**config.mk**
```make
export PLATFORM = asap7
export DESIGN_NAME = fp32_add_normalize
export DESIGN_NICKNAME = d
export VERILOG_FILES = /design/src/rtl/fpu_pkg.sv /design/src/rtl/lzc24.sv /design/src/rtl/fp32_add_normalize.sv
export SDC_FILE = /design/constraint.sdc
export NUM_CORES = 1
export LEC_CHECK = 0
export BUFFER_PORTS_ARGS = -buffer_cell BUFx4_ASAP7_75t_R
export CORE_MARGIN = 3
export CORE_UTILIZATION = 45
export CORNER = TC
export DETAILED_ROUTE_END_ITERATION = 12
export PLACE_DENSITY = 0.77
export SYNTH_ARGS = -nofsm -noshare
export SYNTH_HDL_FRONTEND = slang
export SYNTH_HIERARCHICAL = 1
export SYNTH_MINIMUM_KEEP_SIZE = 0
export SYNTH_SLANG_ARGS = --single-unit
```
**constraint.sdc**
```tcl
# times in ps, capacitances in fF
create_clock -name clk_i -period 1505 [get_ports clk_i]
set_input_delay 301 -clock clk_i [delete_from_list [all_inputs] [get_ports clk_i]]
set_output_delay 301 -clock clk_i [all_outputs]
set_load 0.5 [all_outputs]
```
**src/rtl/fpu_pkg.sv**
```systemverilog
// ---------------------------------------------------------------------------
// fpu_pkg
// Shared definitions for the FP32 datapath blocks (adder, divider normaliser).
//   fp32_t   : packed single-precision word {sign, exp[7:0], frac[22:0]}
//   EXP_MAX  : all-ones biased exponent (infinity / NaN)
//   FRAC_W   : stored fraction width
//   MANT_W   : mantissa width including the hidden one
//   packFp() : builds an fp32_t from its three fields
// ---------------------------------------------------------------------------
package fpu_pkg;

    localparam int          FRAC_W  = 23;
    localparam int          MANT_W  = 24;
    localparam logic [7:0]  EXP_MAX = 8'hFF;

    typedef struct packed {
        logic              sign;
        logic [7:0]        exp;
        logic [FRAC_W-1:0] frac;
    } fp32_t;

    // Small helper so callers never get the field order wrong
    function automatic fp32_t packFp(input logic s, input logic [7:0] e,
                                     input logic [FRAC_W-1:0] f);
        fp32_t v;
        v.sign = s;
        v.exp  = e;
        v.frac = f;
        return v;
    endfunction

endpackage

```
**src/rtl/lzc24.sv**
```systemverilog
// ---------------------------------------------------------------------------
// lzc24
// Combinational 24-bit leading-zero counter. Shared with the divider
// normaliser, so it stays free of any adder-specific behaviour.
//   in[23:0]   : value to scan, bit 23 is the most significant
//   count[4:0] : number of leading zeros (24 when the input is all zero)
//   all_zero   : high when every input bit is zero
// ---------------------------------------------------------------------------
module lzc24 (
    input  logic [23:0] in,
    output logic [4:0]  count,
    output logic        all_zero
);

    // Scan from LSB upward so the highest set bit is the last one to write
    // the count; the default covers the all-zero case.
    always_comb begin
        count = 5'd24;
        for (int i = 0; i < 24; i++) begin
            if (in[i]) begin
                count = 5'(23 - i);
            end
        end
    end

    assign all_zero = (in == 24'd0);

endmodule

```
**src/rtl/fp32_add_normalize.sv**
```systemverilog
// ---------------------------------------------------------------------------
// fp32_add_normalize
// Post-alignment stage of the FP32 adder: adds or subtracts the aligned
// fractions, renormalises with a leading-zero count and left shift, and
// emits a packed FP32 result plus status flags over valid/ready.
//
// Ports
//   clk_i, rst_i             : clock, asynchronous active-high reset
//   in_valid / in_ready      : upstream handshake
//   sign_big, exp_big        : sign and biased exponent of the larger operand
//   big_fract, small_fract   : {.., 1, frac} and the aligned small fraction
//   eff_sub                  : 1 = big - small, 0 = big + small
//   out_valid / out_ready    : downstream handshake
//   result                   : packed FP32 {sign, exp, frac}
//   flag_zero/ovf/unf        : exact zero, overflow to inf, underflow to zero
//
// Configuration macro
//   FPU_ADD_PIPE2_EN : when defined, the add result is registered before the
//                      normaliser (2-cycle latency); otherwise add and
//                      normalise share one combinational path (1 cycle).
// ---------------------------------------------------------------------------
module fp32_add_normalize
    import fpu_pkg::*;
(
    input  logic        clk_i,
    input  logic        rst_i,
    input  logic        in_valid,
    output logic        in_ready,
    input  logic        sign_big,
    input  logic [7:0]  exp_big,
    input  logic [31:0] big_fract,
    input  logic [31:0] small_fract,
    input  logic        eff_sub,
    output logic        out_valid,
    input  logic        out_ready,
    output logic [31:0] result,
    output logic        flag_zero,
    output logic        flag_ovf,
    output logic        flag_unf
);

    // Front end
    logic [24:0]       w_sum;
    logic              w_bypass;
    logic [24:0]       w_stageSum;
    logic              w_unusedHighBits;

    // Normaliser inputs (registered or direct depending on build)
    logic [24:0]       w_nSum;
    logic              w_nSign;
    logic [7:0]        w_nExp;
    logic              w_nBypass;
    logic              w_upValid;

    // Normaliser internals and outputs
    logic [4:0]        w_lzCount;
    logic              w_lzAllZero;
    logic [7:0]        w_lzExt;
    logic [7:0]        w_expInc;
    logic [FRAC_W-1:0] w_shiftFrac;
    fp32_t             w_nResult;
    logic              w_nZero;
    logic              w_nOvf;
    logic              w_nUnf;

    // Output stage
    logic              w_outStageReady;
    logic              r_outValid;
    fp32_t             r_result;
    logic              r_flagZero;
    logic              r_flagOvf;
    logic              r_flagUnf;

    assign w_unusedHighBits = ^{big_fract[31:25], small_fract[31:25]};

    // Upstream guarantees |big| >= |small|, so the subtraction never wraps.
    // On bypass the sum is meaningless, so the big fraction rides in its
    // place; this lets the optional pipeline register carry only one field.
    always_comb begin
        w_sum      = eff_sub ? (big_fract[24:0] - small_fract[24:0])
                             : (big_fract[24:0] + small_fract[24:0]);
        w_bypass   = (exp_big == 8'h00) || (exp_big == EXP_MAX);
        w_stageSum = w_bypass ? {2'b00, big_fract[FRAC_W-1:0]} : w_sum;
    end

    assign w_outStageReady = !r_outValid || out_ready;

`ifdef FPU_ADD_PIPE2_EN
    logic        r_s1Valid;
    logic [24:0] r_s1Sum;
    logic        r_s1Sign;
    logic [7:0]  r_s1Exp;
    logic        r_s1Bypass;
    logic        w_s1Ready;

    assign w_s1Ready = !r_s1Valid || w_outStageReady;
    assign in_ready  = w_s1Ready;

    // Stage 1 holds the raw add result; data only moves on a transfer
    always_ff @(posedge clk_i or posedge rst_i) begin
        if (rst_i) begin
            r_s1Valid  <= 1'b0;
            r_s1Sum    <= '0;
            r_s1Sign   <= 1'b0;
            r_s1Exp    <= '0;
            r_s1Bypass <= 1'b0;
        end else begin
            if (w_s1Ready) begin
                r_s1Valid <= in_valid;
            end
            if (in_valid && w_s1Ready) begin
                r_s1Sum    <= w_stageSum;
                r_s1Sign   <= sign_big;
                r_s1Exp    <= exp_big;
                r_s1Bypass <= w_bypass;
            end
        end
    end

    assign w_nSum    = r_s1Sum;
    assign w_nSign   = r_s1Sign;
    assign w_nExp    = r_s1Exp;
    assign w_nBypass = r_s1Bypass;
    assign w_upValid = r_s1Valid;
`else
    assign in_ready  = w_outStageReady;
    assign w_nSum    = w_stageSum;
    assign w_nSign   = sign_big;
    assign w_nExp    = exp_big;
    assign w_nBypass = w_bypass;
    assign w_upValid = in_valid;
`endif

    lzc24 u_lzc (
        .in       (w_nSum[23:0]),
        .count    (w_lzCount),
        .all_zero (w_lzAllZero)
    );

    assign w_lzExt     = {3'b000, w_lzCount};
    assign w_expInc    = 8'(w_nExp + 8'd1);
    assign w_shiftFrac = 23'(w_nSum[23:0] << w_lzCount);

    // Result selection; checks are ordered so exactly one flag can fire.
    // Rounding is plain truncation in both the carry and the shift paths.
    always_comb begin
        w_nResult = packFp(1'b0, 8'h00, '0);
        w_nZero   = 1'b0;
        w_nOvf    = 1'b0;
        w_nUnf    = 1'b0;
        if (w_nBypass) begin
            w_nResult = packFp(w_nSign, w_nExp, w_nSum[FRAC_W-1:0]);
        end else if (!w_nSum[24] && w_lzAllZero) begin
            w_nZero = 1'b1;
        end else if (w_nSum[24]) begin
            if (w_expInc == EXP_MAX) begin
                w_nResult = packFp(w_nSign, EXP_MAX, '0);
                w_nOvf    = 1'b1;
            end else begin
                w_nResult = packFp(w_nSign, w_expInc, w_nSum[23:1]);
            end
        end else if (w_nExp <= w_lzExt) begin
            w_nResult = packFp(w_nSign, 8'h00, '0);
            w_nUnf    = 1'b1;
        end else begin
            w_nResult = packFp(w_nSign, 8'(w_nExp - w_lzExt), w_shiftFrac);
        end
    end

    // Output register: holds steady while the consumer stalls
    always_ff @(posedge clk_i or posedge rst_i) begin
        if (rst_i) begin
            r_outValid <= 1'b0;
            r_result   <= '0;
            r_flagZero <= 1'b0;
            r_flagOvf  <= 1'b0;
            r_flagUnf  <= 1'b0;
        end else begin
            if (w_outStageReady) begin
                r_outValid <= w_upValid;
            end
            if (w_upValid && w_outStageReady) begin
                r_result   <= w_nResult;
                r_flagZero <= w_nZero;
                r_flagOvf  <= w_nOvf;
                r_flagUnf  <= w_nUnf;
            end
        end
    end

    assign out_valid = r_outValid;
    assign result    = r_result;
    assign flag_zero = r_flagZero;
    assign flag_ovf  = r_flagOvf;
    assign flag_unf  = r_flagUnf;

endmodule

```
Word level (Yosys, flattened, before mapping)
Cells that the tools add are included.
{"block": "word_totals", "register_bits": 36, "word_cells": 64}
{"block": "op_classes", "add_sub_neg": 4, "order_cmp": 1, "eq_ne": 2, "n_shift": 1, "muxes": 41, "n_reduce_logical": 8}
{"operator": "2-to-1 mux 31 bit", "count": 3}
{"operator": "2-to-1 mux 5 bit", "count": 16}
{"operator": "2-to-1 mux 32 bit", "count": 2}
{"operator": "2-to-1 mux 25 bit", "count": 2}
{"operator": "2-to-1 mux 4 bit", "count": 8}
{"operator": "adder 25 bit", "count": 1}
{"operator": "subtractor 25 bit", "count": 1}
{"operator": "logical NOT 24 bit", "count": 1}
{"operator": "<< shifter 24 x 5 -> 23 bit", "count": 1}
{"operator": "== test 8 bit (second input constant)", "count": 2}
{"operator": "2-to-1 mux 1 bit", "count": 10}
{"operator": "adder 8 x 1 -> 8 bit (second input constant)", "count": 1}
{"operator": "<= comparator 8 x 5 -> 1 bit", "count": 1}
{"operator": "logical NOT 8 bit", "count": 1}
{"operator": "subtractor 8 x 5 -> 8 bit", "count": 1}
{"operator": "logical AND 1 bit", "count": 2}
{"operator": "logical NOT 1 bit", "count": 2}
{"operator": "logical OR 1 bit", "count": 2}

Depth between registers and ports, before layout
Gate-level depths: netlist of the first run.
{"block": "logic_depth", "ltp_word": 32, "ltp_mapped": 36, "depth_no_buf": 31}

By module
Netlist of the first run, hierarchy kept.
{"mod": "fp32_add_normalize", "n_inst": 1, "cells_each": 1048, "area_each_um2": 119.002, "seq_area_each_um2": 13.647}
{"mod": "lzc24", "n_inst": 1, "cells_each": 57, "area_each_um2": 4.972, "seq_area_each_um2": 0.000}

Least setup slack after synthesis of the first run
OpenSTA, ideal clock, no wires.
{"block": "synth_path", "kind": "input port to flip-flop", "startpoint": "in small_fract[1]", "endpoint": "reg r_result (netlist bit result[29])", "setup_ps": 25.0, "t_arrival_ps": 1298.5, "path_slack_ps": 181.4, "path_stages": 36, "n_path_buf": 7, "path_cell_list": "BUFx4f > OR4x1 > BUFx6f > BUFx6f > OA211x2 > OR4x1 > AND3x1 > AO221x1 > AO21x1 > AND3x1 > OA21x2 > AO21x1 > MAJx2 > FAx1 > INVx1 > FAx1 > INVx1 > AND2x2 > AOI221x1 > BUFx2 > BUFx2 > AND2x2 > FAx1 > INVx1 > FAx1 > FAx1 > FAx1 > AO21x1 > BUFx2 > AND2x2 > BUFx2 > AO32x1 > NOR2x1 > OR3x1 > AND3x1 > AOI21x1"}
{"block": "synth_between", "word_cells_on_any_way": 36, "classes_between": "add/sub: 3; order compare: 1; mux: 29; reduce/logical: 3"}
{"item": "from (decl)", "line": "fp32_add_normalize.sv:32", "rtl": "input logic [31:0] small_fract,"}
{"item": "adder 25 bit or subtractor 25 bit (tied branches)", "line": "fp32_add_normalize.sv:81, fp32_add_normalize.sv:80"}
{"item": "2-to-1 mux 25 bit (*)", "line": "fp32_add_normalize.sv:80", "rtl": "w_sum = eff_sub ? (big_fract[24:0] - small_fract[24:0])"}
{"item": "2-to-1 mux 25 bit (*)", "line": "fp32_add_normalize.sv:83", "rtl": "w_stageSum = w_bypass ? {2'b00, big_fract[FRAC_W-1:0]} : w_sum;"}
{"item": "net w_nSum[23]", "line": "fp32_add_normalize.sv:49", "rtl": "logic [24:0] w_nSum;"}
{"item": "2-to-1 mux 5 bit (*)", "line": "lzc24.sv:20", "rtl": "if (in[i]) begin"}
{"item": "net w_lzCount[0]", "line": "fp32_add_normalize.sv:56", "rtl": "logic [4:0] w_lzCount;"}
{"item": "subtractor 8 x 5 -> 8 bit or <= comparator 8 x 5 -> 1 bit (tied branches)", "line": "fp32_add_normalize.sv:166, fp32_add_normalize.sv:162"}
{"item": "2-to-1 mux 31 bit (*)", "line": "fp32_add_normalize.sv:162", "rtl": "end else if (w_nExp <= w_lzExt) begin"}
{"item": "2-to-1 mux 31 bit (*)", "line": "fp32_add_normalize.sv:155", "rtl": "end else if (w_nSum[24]) begin"}
{"item": "2-to-1 mux 32 bit (*)", "line": "fp32_add_normalize.sv:153", "rtl": "end else if (!w_nSum[24] && w_lzAllZero) begin"}
{"item": "2-to-1 mux 32 bit (*)", "line": "fp32_add_normalize.sv:151", "rtl": "if (w_nBypass) begin"}
{"item": "to (signal assigned)", "line": "fp32_add_normalize.sv:183", "rtl": "r_result <= w_nResult;"}
{"item": "to (decl)", "line": "fp32_add_normalize.sv:69", "rtl": "fp32_t r_result;"}
Mark *: on every way through the listed nets, which the timed path passes. The rest lies on a longest branch.
A chain may end at the register's enable or synchronous reset.

Worst setup path after layout of the first run
{"block": "layout_path", "startpoint": "in small_fract[2]", "endpoint": "reg r_result (netlist bit result[13])"}
{"block": "layout_between", "word_cells_on_any_way": 36, "classes_between": "add/sub: 2; order compare: 1; shift: 1; mux: 29; reduce/logical: 3"}
{"item": "adder 25 bit or subtractor 25 bit (tied branches)", "line": "fp32_add_normalize.sv:81, fp32_add_normalize.sv:80"}
{"item": "2-to-1 mux 25 bit (*)", "line": "fp32_add_normalize.sv:80"}
{"item": "2-to-1 mux 25 bit (*)", "line": "fp32_add_normalize.sv:83"}
{"item": "net w_nSum[23]", "line": "fp32_add_normalize.sv:49"}
{"item": "2-to-1 mux 5 bit (*)", "line": "lzc24.sv:20"}
{"item": "net w_lzCount[3]", "line": "fp32_add_normalize.sv:56"}
{"item": "<= comparator 8 x 5 -> 1 bit or << shifter 24 x 5 -> 23 bit (tied branches)", "line": "fp32_add_normalize.sv:162, fp32_add_normalize.sv:142"}
{"item": "2-to-1 mux 31 bit (*)", "line": "fp32_add_normalize.sv:162"}
{"item": "2-to-1 mux 31 bit (*)", "line": "fp32_add_normalize.sv:155"}
{"item": "2-to-1 mux 32 bit (*)", "line": "fp32_add_normalize.sv:153"}
{"item": "2-to-1 mux 32 bit (*)", "line": "fp32_add_normalize.sv:151"}
Marked as above.

==> report_table.html, run 1 <==
<table>
<tr><th>Metric</th><th>Value</th></tr>
<tr><th colspan="2">Critical path</th></tr>
<tr><td>Worst-path maximum fanout</td><td>25</td></tr>
<tr><td>Type of element capturing the critical path</td><td>register</td></tr>
<tr><td>Maximum single-stage delay on the critical path</td><td>82 ps</td></tr>
<tr><td>Critical Path Source Type</td><td>primary input</td></tr>
<tr><td>CP required</td><td>approximately 1600 ps</td></tr>
<tr><td>Setup Crit Path Kind</td><td>primary input to register</td></tr>
<tr><td>Number of buffer and inverter stages on the critical path</td><td>5</td></tr>
<tr><td>Critical Path Most Common Cell</td><td>FAx1</td></tr>
<tr><td>Cell type group with the largest total delay on the critical path</td><td>simple AND/OR/NAND/NOR gates</td></tr>
<tr><td>Reg2reg setup slack</td><td>1237 ps</td></tr>
<tr><td>Worst Path Arrival</td><td>1412 ps</td></tr>
<tr><td>Cell with the biggest individual delay on the critical path</td><td>OR5x1</td></tr>
<tr><th colspan="2">Timing</th></tr>
<tr><td>Portion of the clock cycle consumed by the worst path in the final layout</td><td>90.52%</td></tr>
<tr><td>Final setup TNS</td><td>0 ps</td></tr>
<tr><td>Highest Clock Rate</td><td>734.0 MHz</td></tr>
<tr><td>Worst rel slew slack</td><td>32.35%</td></tr>
<tr><td>Worst clock skew</td><td>2.027 ps</td></tr>
<tr><td>Final setup violating endpoints</td><td>0</td></tr>
<tr><td>Unrepaired setup endpoints after global routing</td><td>false</td></tr>
<tr><td>Max Slew Vio Count</td><td>0</td></tr>
<tr><td>Least-Margin Pin Slew</td><td>216.5 ps</td></tr>
<tr><td>Min cycle time layout</td><td>between 1000 and 1500 ps</td></tr>
<tr><td>Final Hold Vio Count</td><td>0</td></tr>
<tr><th colspan="2">Finish</th></tr>
<tr><td>Area overhead of the layout relative to synthesis</td><td>8.068%</td></tr>
<tr><td>Post-Route Utilization</td><td>approximately half</td></tr>
<tr><td>Final-stage net count</td><td>1252</td></tr>
<tr><td>Fraction of final layout cells sized beyond drive strength 1</td><td>a little over a third</td></tr>
<tr><td>Number of diodes added for antenna fixing</td><td>0</td></tr>
<tr><td>Number of filler cells placed in the layout</td><td>between 1000 and 1500</td></tr>
<tr><td>Final non-filler cell total</td><td>1288</td></tr>
<tr><th colspan="2">Clock tree</th></tr>
<tr><td>Total of hold buffers inserted after clock tree synthesis</td><td>0</td></tr>
<tr><td>Number of levels in the clock H-tree</td><td>2</td></tr>
<tr><td>Root Driver</td><td>BUFx4</td></tr>
<tr><td>Number of CTS-inserted buffers</td><td>5</td></tr>
<tr><td>Maximum clock path buffer count</td><td>2</td></tr>
<tr><td>Postcts setup bufs</td><td>0</td></tr>
<tr><td>CTS tree</td><td>built</td></tr>
<tr><td>Number of sinks on the clock net</td><td>36</td></tr>
<tr><td>Number of resized instances in the post-cts repair step</td><td>0</td></tr>
<tr><td>Clock-pin transition on the worst setup and hold timing paths</td><td>22 ps</td></tr>
<tr><td>Clock Latency Late Sink</td><td>55 ps</td></tr>
<tr><th colspan="2">Yosys</th></tr>
<tr><td>Synthesis warning total</td><td>33</td></tr>
<tr><td>Commonest cells in the synthesized netlist</td><td>INVx1, AO21x1, BUFx2</td></tr>
<tr><td>Leading area contributor after synthesis</td><td>DFFASRHQNx1</td></tr>
<tr><td>Fraction of registers with async set or reset after synthesis</td><td>100.0%</td></tr>
<tr><td>Yosys top cell area share</td><td>11.01%</td></tr>
<tr><td>Syn Std Cell Area</td><td>approximately 120 µm²</td></tr>
<tr><td>Most repeated cell in the gate-level netlist after synthesis</td><td>INVx1</td></tr>
<tr><td>Average cell area after synthesis</td><td>0.1122 µm²</td></tr>
<tr><td>Number of synthesized register bits</td><td>36</td></tr>
<tr><td>Number of different library cells in the post-synthesis netlist</td><td>54</td></tr>
<tr><td>Synthesized instance count</td><td>1105</td></tr>
<tr><td>Register area share after synthesis</td><td>11.01%</td></tr>
<tr><td>Most frequently used flop master after synthesis</td><td>DFFASRHQNx1</td></tr>
<tr><td>Cell types occupying the most area after synthesis</td><td>DFFASRHQNx1, AO21x1, AND2x2, BUFx2, XNOR2x2</td></tr>
<tr><th colspan="2">Floorplanning</th></tr>
<tr><td>Number of ports placed on the die boundary</td><td>115</td></tr>
<tr><td>Full die area</td><td>510.7 µm²</td></tr>
<tr><td>Overall die height</td><td>approximately 23 µm</td></tr>
<tr><td>Die width</td><td>roughly 23 µm</td></tr>
<tr><td>Starting Density</td><td>46.31%</td></tr>
<tr><td>Standard cell core area</td><td>267.7 µm²</td></tr>
<tr><td>Total number of placement rows</td><td>60</td></tr>
<tr><th colspan="2">Placement</th></tr>
<tr><td># port buffers</td><td>100</td></tr>
<tr><td>Post-DP HPWL</td><td>2620 µm</td></tr>
<tr><td>Last weighted congestion value of the routability-driven placer</td><td>0.5930</td></tr>
<tr><td>Total placed cells including tap cells</td><td>around 1300</td></tr>
<tr><th colspan="2">Drt</th></tr>
<tr><td>Residual DRC count</td><td>0</td></tr>
<tr><td>Length of the first detailed-routing pass in iterations</td><td>4</td></tr>
<tr><td>Drt wl/cell</td><td>between 2 and 3 µm</td></tr>
<tr><td>Number of nets with antenna violations after detailed routing</td><td>0</td></tr>
<tr><td>1st-iter DRT viols</td><td>~440</td></tr>
<tr><td>Post-detailed-routing wire length</td><td>3237 µm</td></tr>
<tr><td>Vias per cell</td><td>8.516</td></tr>
<tr><td>Vias after detailed routing</td><td>about 11000</td></tr>
<tr><th colspan="2">Outcome</th></tr>
<tr><td>Run status</td><td>finished clean</td></tr>
<tr><th colspan="2">Job</th></tr>
<tr><td>Max Cap Violations</td><td>0</td></tr>
<tr><th colspan="2">Power</th></tr>
<tr><td>Worst ir drop on vdd</td><td>1.221 mV</td></tr>
<tr><td>PwrDens</td><td>~2300 nW/µm²</td></tr>
<tr><td>Pwr Total</td><td>0.3078 mW</td></tr>
<tr><td>LEAKAGE</td><td>between 90 and 100 nW</td></tr>
<tr><th colspan="2">Min path</th></tr>
<tr><td>Type of the most critical hold path</td><td>register to register</td></tr>
<tr><th colspan="2">Global route</th></tr>
<tr><td>Via count of the first global-routing pass</td><td>between 9000 and 10000</td></tr>
<tr><td>Global-route wire length before repair</td><td>4907 µm</td></tr>
<tr><td>Maximum number of pins on one net before global-route repair</td><td>49</td></tr>
<tr><td>Residual overflow from global routing</td><td>0</td></tr>
<tr><td>Global routing usage summed across all routing layers</td><td>7.248%</td></tr>
</table>
## kinds of logic (layout without fill, tap and decap cells)
family,after synthesis,count (layout),share of synthesized area [%]
XOR/XNOR,53,53,6.892
buffers and inverters,205,233,9.891
AO/OA/AOI/OAI,387,387,38.66
other,1,36,0.03528
flip-flops,36,36,11.01
adder cells (fa/ha/maj),18,18,2.317
AND/OR/NAND/NOR,405,405,31.20
## sequential cells by signal, summed over array words and instances, names as in the netlist
register / cells
result: 32
out_valid: 1
flag_ovf: 1
flag_zero: 1
flag_unf: 1
## final cells by class
type	instances	area, µm²	area share (%)
Multi-Input combinational cell	863	98.02	73.16
Timing Repair Buffer	110	11.08	8.271
Inverter	115	5.059	3.776
Tap cell	120	3.499	2.612
Clock buffer	8	1.094	0.8162
Tie cell	36	1.575	1.175
Sequential cell	36	13.65	10.19
## placed cells by master (no fill, tap or decap), types with 17 or more instances in the layout
master,n
OA211x2,45
NAND2x1,49
AND3x1,59
AND4x1,18
AND2x2,62
XNOR2x2,33
OR3x1,50
OA21x2,50
INVx1,113
OR2x2,36
AO32x1,23
OAI21x1,22
AOI21x1,28
BUFx4,105
AO221x1,35
OR4x1,30
DFFASRHQNx1,36
NOR2x1,54
AO21x1,91
TIEHIx1,36
XOR2x2,17
## final timing paths
kind                       cells past startpoint                      to              startpoint
max in group asynchronous                      3  result[23]$_DFFE_PP0P_                   rst_i
hold reg to reg                                1  result[27]$_DFFE_PP0P_  result[27]$_DFFE_PP0P_
setup / recovery                              29  result[13]$_DFFE_PP0P_          small_fract[2]
hold / removal                                 1  result[27]$_DFFE_PP0P_  result[27]$_DFFE_PP0P_
setup reg to reg                               6  result[15]$_DFFE_PP0P_   out_valid$_DFFE_PP0P_
min in group asynchronous                      3   out_valid$_DFFE_PP0P_                   rst_i
## per-stage QoR
step	setup slack (ps)	hold slack [ps]	instance area (µm²)
2_1_floorplan	181.4	55.16	125.5
3_3_place_gp	105.9	56.88	132.9
3_5_place_dp	96.59	57.76	132.9
4_1_cts	156.4	57.20	134.0
5_1_grt	118.9	59.32	134.0
6_report	142.7	56.88	134.0
## power by group
group          internal (mW)  switching, mW  total [mW]  leakage, nW
Combinational          0.117          0.123       0.240         90.5
Sequential            0.0406        0.00382      0.0445         6.47
Clock                 0.0137        0.00981      0.0236         1.45
## worst reg2reg max path, stage by stage (launching register included)
cell,delay (ps)
DFFASRHQNx1,62
OR2x2,35
NAND2x1,15
BUFx3,54
AO21x1,37
AO221x1,21
OA211x2,28
## layer usage
metal,global-route usage (%),routed length [µm],share of wire (%),up-vias
M1,-,-,-,4137
M2,17.85,1176,36,5924
M3,13.72,1501,46,829
M4,1.910,459,14,73
M5,1.626,98,3.0,6
M6,0,2,0.062,0
M7,0,0,0,-
Note: power is estimated with default switching activity, not from simulation.
==> run 2, diff against run 1 <==
ABC_AREA = 1   (was not set)
==> report_table.html, run 2 <==
<table>
<tr><th>Metric</th><th>Value</th></tr>
<tr><th colspan="2">Clock tree</th></tr>
<tr><td>Clock Latency Late Sink</td><td>56 ps</td></tr>
<tr><td>Number of resized instances in the post-cts repair step</td><td>0</td></tr>
<tr><td>Number of levels in the clock H-tree</td><td>2</td></tr>
<tr><td>Postcts setup bufs</td><td>0</td></tr>
<tr><td>CTS tree</td><td>built</td></tr>
<tr><td>Maximum clock path buffer count</td><td>2</td></tr>
<tr><td>Clock-pin transition on the worst setup and hold timing paths</td><td>22 ps</td></tr>
<tr><td>Number of CTS-inserted buffers</td><td>5</td></tr>
<tr><td>Root Driver</td><td>BUFx4</td></tr>
<tr><td>Total of hold buffers inserted after clock tree synthesis</td><td>0</td></tr>
<tr><td>Number of sinks on the clock net</td><td>36</td></tr>
<tr><th colspan="2">Yosys</th></tr>
<tr><td>Number of different library cells in the post-synthesis netlist</td><td>47</td></tr>
<tr><td>Synthesis warning total</td><td>33</td></tr>
<tr><td>Register area share after synthesis</td><td>10.68%</td></tr>
<tr><td>Yosys top cell area share</td><td>15.53%</td></tr>
<tr><td>Leading area contributor after synthesis</td><td>AOI21x1</td></tr>
<tr><td>Synthesized instance count</td><td>around 1200</td></tr>
<tr><td>Post-synthesis adder-cell area fraction</td><td>1.324%</td></tr>
<tr><td>Most frequently used flop master after synthesis</td><td>DFFASRHQNx1</td></tr>
<tr><td>Complex-gate fraction of the synthesized area</td><td>around two fifths</td></tr>
<tr><td>Cell types occupying the most area after synthesis</td><td>AOI21x1, OAI21x1, NAND2x1, DFFASRHQNx1, NOR2x1</td></tr>
<tr><td>Number of synthesized register bits</td><td>36</td></tr>
<tr><td>Syn Std Cell Area</td><td>about 130 µm²</td></tr>
<tr><td>Fraction of registers with async set or reset after synthesis</td><td>100.0%</td></tr>
<tr><td>Most repeated cell in the gate-level netlist after synthesis</td><td>INVx1</td></tr>
<tr><td>Average cell area after synthesis</td><td>0.1034 µm²</td></tr>
<tr><td>Commonest cells in the synthesized netlist</td><td>INVx1, AOI21x1, NAND2x1</td></tr>
<tr><td>Post-synthesis share of cell area spent on and, or, nand and nor gates</td><td>34.43%</td></tr>
<tr><td>Xor and xnor area share after synthesis</td><td>2.785%</td></tr>
<tr><td>Combinational family with the most area after synthesis</td><td>compound AO/OA/AOI/OAI gates</td></tr>
<tr><th colspan="2">Critical path</th></tr>
<tr><td>Type of element capturing the critical path</td><td>register</td></tr>
<tr><td>Setup Crit Path Kind</td><td>primary input to register</td></tr>
<tr><td>Reg2reg setup slack</td><td>1071 ps</td></tr>
<tr><td>Number of buffer and inverter stages on the critical path</td><td>9</td></tr>
<tr><td>Worst r2r src</td><td>out_valid$_DFFE_PP0P_</td></tr>
<tr><td>R2r endpoint</td><td>result[30]$_DFFE_PP0P_</td></tr>
<tr><td>Worst reg-to-reg path cell count</td><td>7</td></tr>
<tr><td>Cell type group with the largest total delay on the critical path</td><td>simple AND/OR/NAND/NOR gates</td></tr>
<tr><td>Critical Path Most Common Cell</td><td>INVx1</td></tr>
<tr><td>Maximum single-stage delay on the critical path</td><td>73 ps</td></tr>
<tr><td>Worst-path maximum fanout</td><td>23</td></tr>
<tr><td>Critical Path Source Type</td><td>primary input</td></tr>
<tr><td>CP required</td><td>1556 ps</td></tr>
<tr><td>Cell with the biggest individual delay on the critical path</td><td>OA211x2</td></tr>
<tr><td>Worst Path Arrival</td><td>1393 ps</td></tr>
<tr><th colspan="2">Timing</th></tr>
<tr><td>Portion of the clock cycle consumed by the worst path in the final layout</td><td>89.14%</td></tr>
<tr><td>Final setup TNS</td><td>0 ps</td></tr>
<tr><td>Highest Clock Rate</td><td>between 700 and 800 MHz</td></tr>
<tr><td>Final setup violating endpoints</td><td>0</td></tr>
<tr><td>Worst clock skew</td><td>3.630 ps</td></tr>
<tr><td>Least-Margin Pin Slew</td><td>211.1 ps</td></tr>
<tr><td>Max Slew Vio Count</td><td>0</td></tr>
<tr><td>Worst rel slew slack</td><td>between 30% and 40%</td></tr>
<tr><td>Unrepaired setup endpoints after global routing</td><td>false</td></tr>
<tr><td>Min cycle time layout</td><td>approximately 1300 ps</td></tr>
<tr><td>Final Hold Vio Count</td><td>0</td></tr>
<tr><th colspan="2">Power</th></tr>
<tr><td>PwrDens</td><td>roughly 2100 nW/µm²</td></tr>
<tr><td>Pwr Total</td><td>0.2946 mW</td></tr>
<tr><td>Worst ir drop on vdd</td><td>about 0.57 mV</td></tr>
<tr><td>LEAKAGE</td><td>roughly 100 nW</td></tr>
<tr><th colspan="2">Finish</th></tr>
<tr><td>Area overhead of the layout relative to synthesis</td><td>8.984%</td></tr>
<tr><td>Commonest cells after routing, fill and taps aside</td><td>INVx1, AOI21x1, NAND2x1, NOR2x1, OAI21x1</td></tr>
<tr><td>Final-stage net count</td><td>1419</td></tr>
<tr><td>Fraction of final layout cells sized beyond drive strength 1</td><td>about 19%</td></tr>
<tr><td>Leading cell type in the layout, fill and taps excluded</td><td>INVx1</td></tr>
<tr><td>Flip-flop count of the largest register after layout</td><td>32</td></tr>
<tr><td>Final non-filler cell total</td><td>1457</td></tr>
<tr><td>Post-Route Utilization</td><td>50.32%</td></tr>
<tr><td>Number of diodes added for antenna fixing</td><td>0</td></tr>
<tr><th colspan="2">Floorplanning</th></tr>
<tr><td>Starting Density</td><td>between 40% and 50%</td></tr>
<tr><td>Die width</td><td>22.85 µm</td></tr>
<tr><td>Full die area</td><td>between 500 and 600 µm²</td></tr>
<tr><td>Number of ports placed on the die boundary</td><td>115</td></tr>
<tr><td>Standard cell core area</td><td>276.6 µm²</td></tr>
<tr><td>Total number of placement rows</td><td>between 60 and 70</td></tr>
<tr><td>Overall die height</td><td>about 23 µm</td></tr>
<tr><th colspan="2">Min path</th></tr>
<tr><td>Type of the most critical hold path</td><td>register to register</td></tr>
<tr><td>Depth of the worst hold-timing path</td><td>1</td></tr>
<tr><td>Hold Path End</td><td>result[27]$_DFFE_PP0P_</td></tr>
<tr><td>Startpoint of the most critical hold path</td><td>result[27]$_DFFE_PP0P_</td></tr>
<tr><th colspan="2">Global route</th></tr>
<tr><td>Residual overflow from global routing</td><td>0</td></tr>
<tr><td>Global routing usage summed across all routing layers</td><td>6.773%</td></tr>
<tr><td>Global-route wire length before repair</td><td>about 4700 µm</td></tr>
<tr><td>Maximum number of pins on one net before global-route repair</td><td>44</td></tr>
<tr><td>Via count of the first global-routing pass</td><td>roughly 9300</td></tr>
<tr><th colspan="2">Drt</th></tr>
<tr><td>1st-iter DRT viols</td><td>163</td></tr>
<tr><td>Post-detailed-routing wire length</td><td>about 3000 µm</td></tr>
<tr><td>Length of the first detailed-routing pass in iterations</td><td>4</td></tr>
<tr><td>Wire length on M2</td><td>1100 µm</td></tr>
<tr><td>Number of nets with antenna violations after detailed routing</td><td>0</td></tr>
<tr><td>Vias after detailed routing</td><td>10370</td></tr>
<tr><td>Routed length on M4</td><td>342 µm</td></tr>
<tr><td>Vias per cell</td><td>about 7</td></tr>
<tr><td>Drt wl/cell</td><td>2.056 µm</td></tr>
<tr><td>Residual DRC count</td><td>0</td></tr>
<tr><td>M3 wire length</td><td>1429 µm</td></tr>
<tr><th colspan="2">Placement</th></tr>
<tr><td>Post-DP HPWL</td><td>2616 µm</td></tr>
<tr><td># port buffers</td><td>100</td></tr>
<tr><td>Last weighted congestion value of the routability-driven placer</td><td>between 0.5 and 0.6</td></tr>
<tr><td>Total placed cells including tap cells</td><td>1449</td></tr>
<tr><th colspan="2">Job</th></tr>
<tr><td>Max Cap Violations</td><td>0</td></tr>
<tr><th colspan="2">Outcome</th></tr>
<tr><td>Run status</td><td>finished clean</td></tr>
</table>
## run 2: worst max-delay path by stage
stage,start,slack [ps],endpoint,depth (start not counted)
6_report,eff_sub,163,result[10]$_DFFE_PP0P_,36
3_3_place_gp,eff_sub,115,result[10]$_DFFE_PP0P_,36
4_1_cts,eff_sub,167,result[10]$_DFFE_PP0P_,36
2_1_floorplan,eff_sub,223,result[3]$_DFFE_PP0P_,40
5_1_grt,eff_sub,116,result[10]$_DFFE_PP0P_,36
3_5_place_dp,eff_sub,108,result[10]$_DFFE_PP0P_,36
## run 2: metal layers
| layer | share of wire [%] | global-route usage [%] |
|---|---|---|
| M2 | 37 | 15.78 |
| M3 | 48 | 13.43 |
| M4 | 11 | 1.670 |
| M5 | 4.1 | 1.829 |
| M6 | 0 | 0 |
| M7 | 0 | 0 |
## run 2: where the power goes
part	internal (mW)	total (mW)	switching (mW)
sequential	0.0396	0.0443	0.00463
combinational	0.0935	0.227	0.133
clock	0.0137	0.0235	0.00971
## run 2: layout make-up
cell class	count	area (µm²)
clock buffers	8	1.094
well taps	122	3.558
fillers	1495	137.4
repair buffers	114	11.43
flip-flops and latches	36	13.65
inverters	219	9.681
tie cells	36	1.575
multi-input cells	922	98.21
## run 2: cells by family (layout without fill, tap and decap cells)
logic type | count (synthesis) | in the layout
simple gates | 466 | 466
compound gates | 425 | 425
buf+inv | 276 | 341
flops | 36 | 36
xor+xnor | 22 | 22
fa+ha+maj | 9 | 9
other cells | 1 | 36
## run 2: worst reg2reg max path, stage delays in order (launching register included)
cell and delay (ps):
DFFASRHQNx1 58, INVx1 20, NAND2x1 14, AND2x2 55, INVx2 115, NOR2x1 90, INVx1 36, OA22x2 30
## run 2: metrics by stage
step | hold WS, ps | instance area (µm²) | setup slack (ps)
3_5_place_dp | 58.67 | 138.1 | 107.7
5_1_grt | 59.01 | 139.2 | 115.9
6_report | 58.20 | 139.2 | 163.5
3_3_place_gp | 58.32 | 138.1 | 115.5
4_1_cts | 58.32 | 139.2 | 166.5
2_1_floorplan | 56.36 | 129.3 | 223.4
==> run 3, diff against run 2 <==
CTS_BUF_LIST = BUFx4_ASAP7_75t_R   (was not set)
clock period = 1530 ps   (was 1505 ps; I/O delays follow)
==> report_table.html, run 3 (synthesized netlist as in run 2, its figures left out) <==
<table>
<tr><th>Metric</th><th>Value</th></tr>
<tr><th colspan="2">Finish</th></tr>
<tr><td>Fraction of final layout cells sized beyond drive strength 1</td><td>between 10% and 20%</td></tr>
<tr><td>Register area</td><td>13.65 µm²</td></tr>
<tr><td>Commonest cells after routing, fill and taps aside</td><td>INVx1, AOI21x1, NAND2x1, NOR2x1, OAI21x1</td></tr>
<tr><td>Final-stage net count</td><td>1417</td></tr>
<tr><td>Number of filler cells placed in the layout</td><td>1508</td></tr>
<tr><td>Post-Route Utilization</td><td>about 50%</td></tr>
<tr><td>Leading cell type in the layout, fill and taps excluded</td><td>INVx1</td></tr>
<tr><td>Number of diodes added for antenna fixing</td><td>0</td></tr>
<tr><td>Flip-flop count of the largest register after layout</td><td>32</td></tr>
<tr><td>Area overhead of the layout relative to synthesis</td><td>8.596%</td></tr>
<tr><td>Area taken by multi-input logic gates</td><td>98.21 µm²</td></tr>
<tr><th colspan="2">Clock tree</th></tr>
<tr><td>Clock Latency Late Sink</td><td>55 ps</td></tr>
<tr><td>Maximum clock path buffer count</td><td>2</td></tr>
<tr><td>Number of sinks on the clock net</td><td>36</td></tr>
<tr><td>Number of levels in the clock H-tree</td><td>2</td></tr>
<tr><td>Total of hold buffers inserted after clock tree synthesis</td><td>0</td></tr>
<tr><td>Number of CTS-inserted buffers</td><td>5</td></tr>
<tr><td>Root Driver</td><td>BUFx4</td></tr>
<tr><td>CTS tree</td><td>built</td></tr>
<tr><td>Clock-pin transition on the worst setup and hold timing paths</td><td>22 ps</td></tr>
<tr><td>Number of resized instances in the post-cts repair step</td><td>0</td></tr>
<tr><td>Postcts setup bufs</td><td>0</td></tr>
<tr><th colspan="2">Critical path</th></tr>
<tr><td>Type of element capturing the critical path</td><td>register</td></tr>
<tr><td>Worst r2r src</td><td>out_valid$_DFFE_PP0P_</td></tr>
<tr><td>Cell with the biggest individual delay on the critical path</td><td>OA211x2</td></tr>
<tr><td>Reg2reg setup slack</td><td>1102 ps</td></tr>
<tr><td>Worst-path maximum fanout</td><td>24</td></tr>
<tr><td>Number of buffer and inverter stages on the critical path</td><td>6</td></tr>
<tr><td>Cell type group with the largest total delay on the critical path</td><td>simple AND/OR/NAND/NOR gates</td></tr>
<tr><td>Maximum single-stage delay on the critical path</td><td>72 ps</td></tr>
<tr><td>Critical Path Source Type</td><td>primary input</td></tr>
<tr><td>Start point of the critical path</td><td>eff_sub</td></tr>
<tr><td>Setup Crit Path Kind</td><td>primary input to register</td></tr>
<tr><td>CP required</td><td>1581 ps</td></tr>
<tr><td>Worst Path Arrival</td><td>1446 ps</td></tr>
<tr><th colspan="2">Timing</th></tr>
<tr><td>Worst clock skew</td><td>between 3 and 4 ps</td></tr>
<tr><td>Least-Margin Pin Slew</td><td>215.8 ps</td></tr>
<tr><td>Final setup violating endpoints</td><td>0</td></tr>
<tr><td>Min cycle time layout</td><td>1395 ps</td></tr>
<tr><td>Worst rel slew slack</td><td>32.56%</td></tr>
<tr><td>Max Slew Vio Count</td><td>0</td></tr>
<tr><td>Highest Clock Rate</td><td>716.9 MHz</td></tr>
<tr><td>Unrepaired setup endpoints after global routing</td><td>false</td></tr>
<tr><td>Final setup TNS</td><td>0 ps</td></tr>
<tr><td>Final Hold Vio Count</td><td>0</td></tr>
<tr><td>Portion of the clock cycle consumed by the worst path in the final layout</td><td>91.17%</td></tr>
<tr><td>Worst-case setup margin in the final layout</td><td>approximately 140 ps</td></tr>
<tr><th colspan="2">Global route</th></tr>
<tr><td>Global routing usage summed across all routing layers</td><td>6.878%</td></tr>
<tr><td>Global-route wire length before repair</td><td>4797 µm</td></tr>
<tr><td>Via count of the first global-routing pass</td><td>about 9500</td></tr>
<tr><td>Residual overflow from global routing</td><td>0</td></tr>
<tr><td>Maximum number of pins on one net before global-route repair</td><td>44</td></tr>
<tr><th colspan="2">Drt</th></tr>
<tr><td>Length of the first detailed-routing pass in iterations</td><td>4</td></tr>
<tr><td>Post-detailed-routing wire length</td><td>3025 µm</td></tr>
<tr><td>Routed length on M4</td><td>347 µm</td></tr>
<tr><td>Wire length on M2</td><td>1106 µm</td></tr>
<tr><td>Number of nets with antenna violations after detailed routing</td><td>0</td></tr>
<tr><td>1st-iter DRT viols</td><td>192</td></tr>
<tr><td>Vias after detailed routing</td><td>10410</td></tr>
<tr><td>Residual DRC count</td><td>0</td></tr>
<tr><td>Vias per cell</td><td>7.151</td></tr>
<tr><td>M3 wire length</td><td>1444 µm</td></tr>
<tr><td>Drt wl/cell</td><td>~2.1 µm</td></tr>
<tr><th colspan="2">Floorplanning</th></tr>
<tr><td>Number of ports placed on the die boundary</td><td>115</td></tr>
<tr><td>Standard cell core area</td><td>about 280 µm²</td></tr>
<tr><td>Full die area</td><td>522.0 µm²</td></tr>
<tr><td>Die width</td><td>around 23 µm</td></tr>
<tr><td>Overall die height</td><td>22.85 µm</td></tr>
<tr><td>Total number of placement rows</td><td>61</td></tr>
<tr><td>Starting Density</td><td>46.18%</td></tr>
<tr><th colspan="2">Power</th></tr>
<tr><td>LEAKAGE</td><td>98.15 nW</td></tr>
<tr><td>Worst ir drop on vdd</td><td>between 0.5 and 0.6 mV</td></tr>
<tr><td>PwrDens</td><td>about 2100 nW/µm²</td></tr>
<tr><th colspan="2">Placement</th></tr>
<tr><td>Post-DP HPWL</td><td>2636 µm</td></tr>
<tr><td># port buffers</td><td>100</td></tr>
<tr><td>Last weighted congestion value of the routability-driven placer</td><td>0.5983</td></tr>
<tr><td>Post-Place Setup Slack</td><td>77.91 ps</td></tr>
<tr><th colspan="2">Min path</th></tr>
<tr><td>Type of the most critical hold path</td><td>register to register</td></tr>
<tr><td>Startpoint of the most critical hold path</td><td>result[24]$_DFFE_PP0P_</td></tr>
<tr><th colspan="2">Job</th></tr>
<tr><td>Max Cap Violations</td><td>0</td></tr>
<tr><th colspan="2">Outcome</th></tr>
<tr><td>Run status</td><td>finished clean</td></tr>
</table>
==> run 3: changes by cell type in the layout (fill, tap and decap cells not counted), sizes merged <==
cell and delta:
BUF -3, INV +1
==> run 3: worst register-to-register path: cells and delay by family (launching register included) <==
family                 cells  stage delay (ps)
AO/OA/AOI/OAI              1               30
flip-flops                 1               58
AND/OR/NAND/NOR            3              156
buffers and inverters      3              169
==> run 3: final timing paths <==
check / cells past startpoint / end
min: 1 / result[24]$_DFFE_PP0P_
min reg2reg: 1 / result[24]$_DFFE_PP0P_
max: 32 / result[10]$_DFFE_PP0P_
max reg2reg: 7 / result[30]$_DFFE_PP0P_
min in group asynchronous: 3 / result[10]$_DFFE_PP0P_
max in group asynchronous: 3 / out_valid$_DFFE_PP0P_
==> run 3: through the flow <==
| step | power (mW) | hold WS, ps | area, µm² | cells |
|---|---|---|---|---|
| 2_1_floorplan | 0.2297 | 56.36 | 129.3 | 1270 |
| 3_3_place_gp | 0.2660 | 58.34 | 137.9 | 1447 |
| 3_5_place_dp | 0.2682 | 58.33 | 137.9 | 1447 |
| 4_1_cts | 0.2858 | 58.31 | 138.7 | 1455 |
| 5_1_grt | 0.2984 | 59.36 | 138.7 | 1455 |
| 6_report | 0.2847 | 57.87 | 138.7 | 1455 |
==> run 3: final cells by class <==
| class | instances | share of cell area [%] |
|---|---|---|
| Multi-Input combinational cell | 922 | 70.81 |
| Inverter | 219 | 6.980 |
| Tie cell | 36 | 1.135 |
| Sequential cell | 36 | 9.839 |
| Clock inverter | 1 | 0.04205 |
| Timing Repair Buffer | 112 | 8.115 |
| Clock buffer | 7 | 0.5151 |
| Tap cell | 122 | 2.565 |
==> run 3: layer usage <==
metal  track usage, %  share of wire [%]
M6                  0                  0
M4              1.728                 11
M7                  0                  0
M5              1.905                4.2
M3              13.73                 48
M2              15.85                 37
==> run 3: where the power goes <==
part / total, mW / internal, mW / switching [mW]
clock: 0.0178 / 0.00837 / 0.00943
sequential: 0.0435 / 0.0390 / 0.00450
combinational: 0.223 / 0.0919 / 0.131
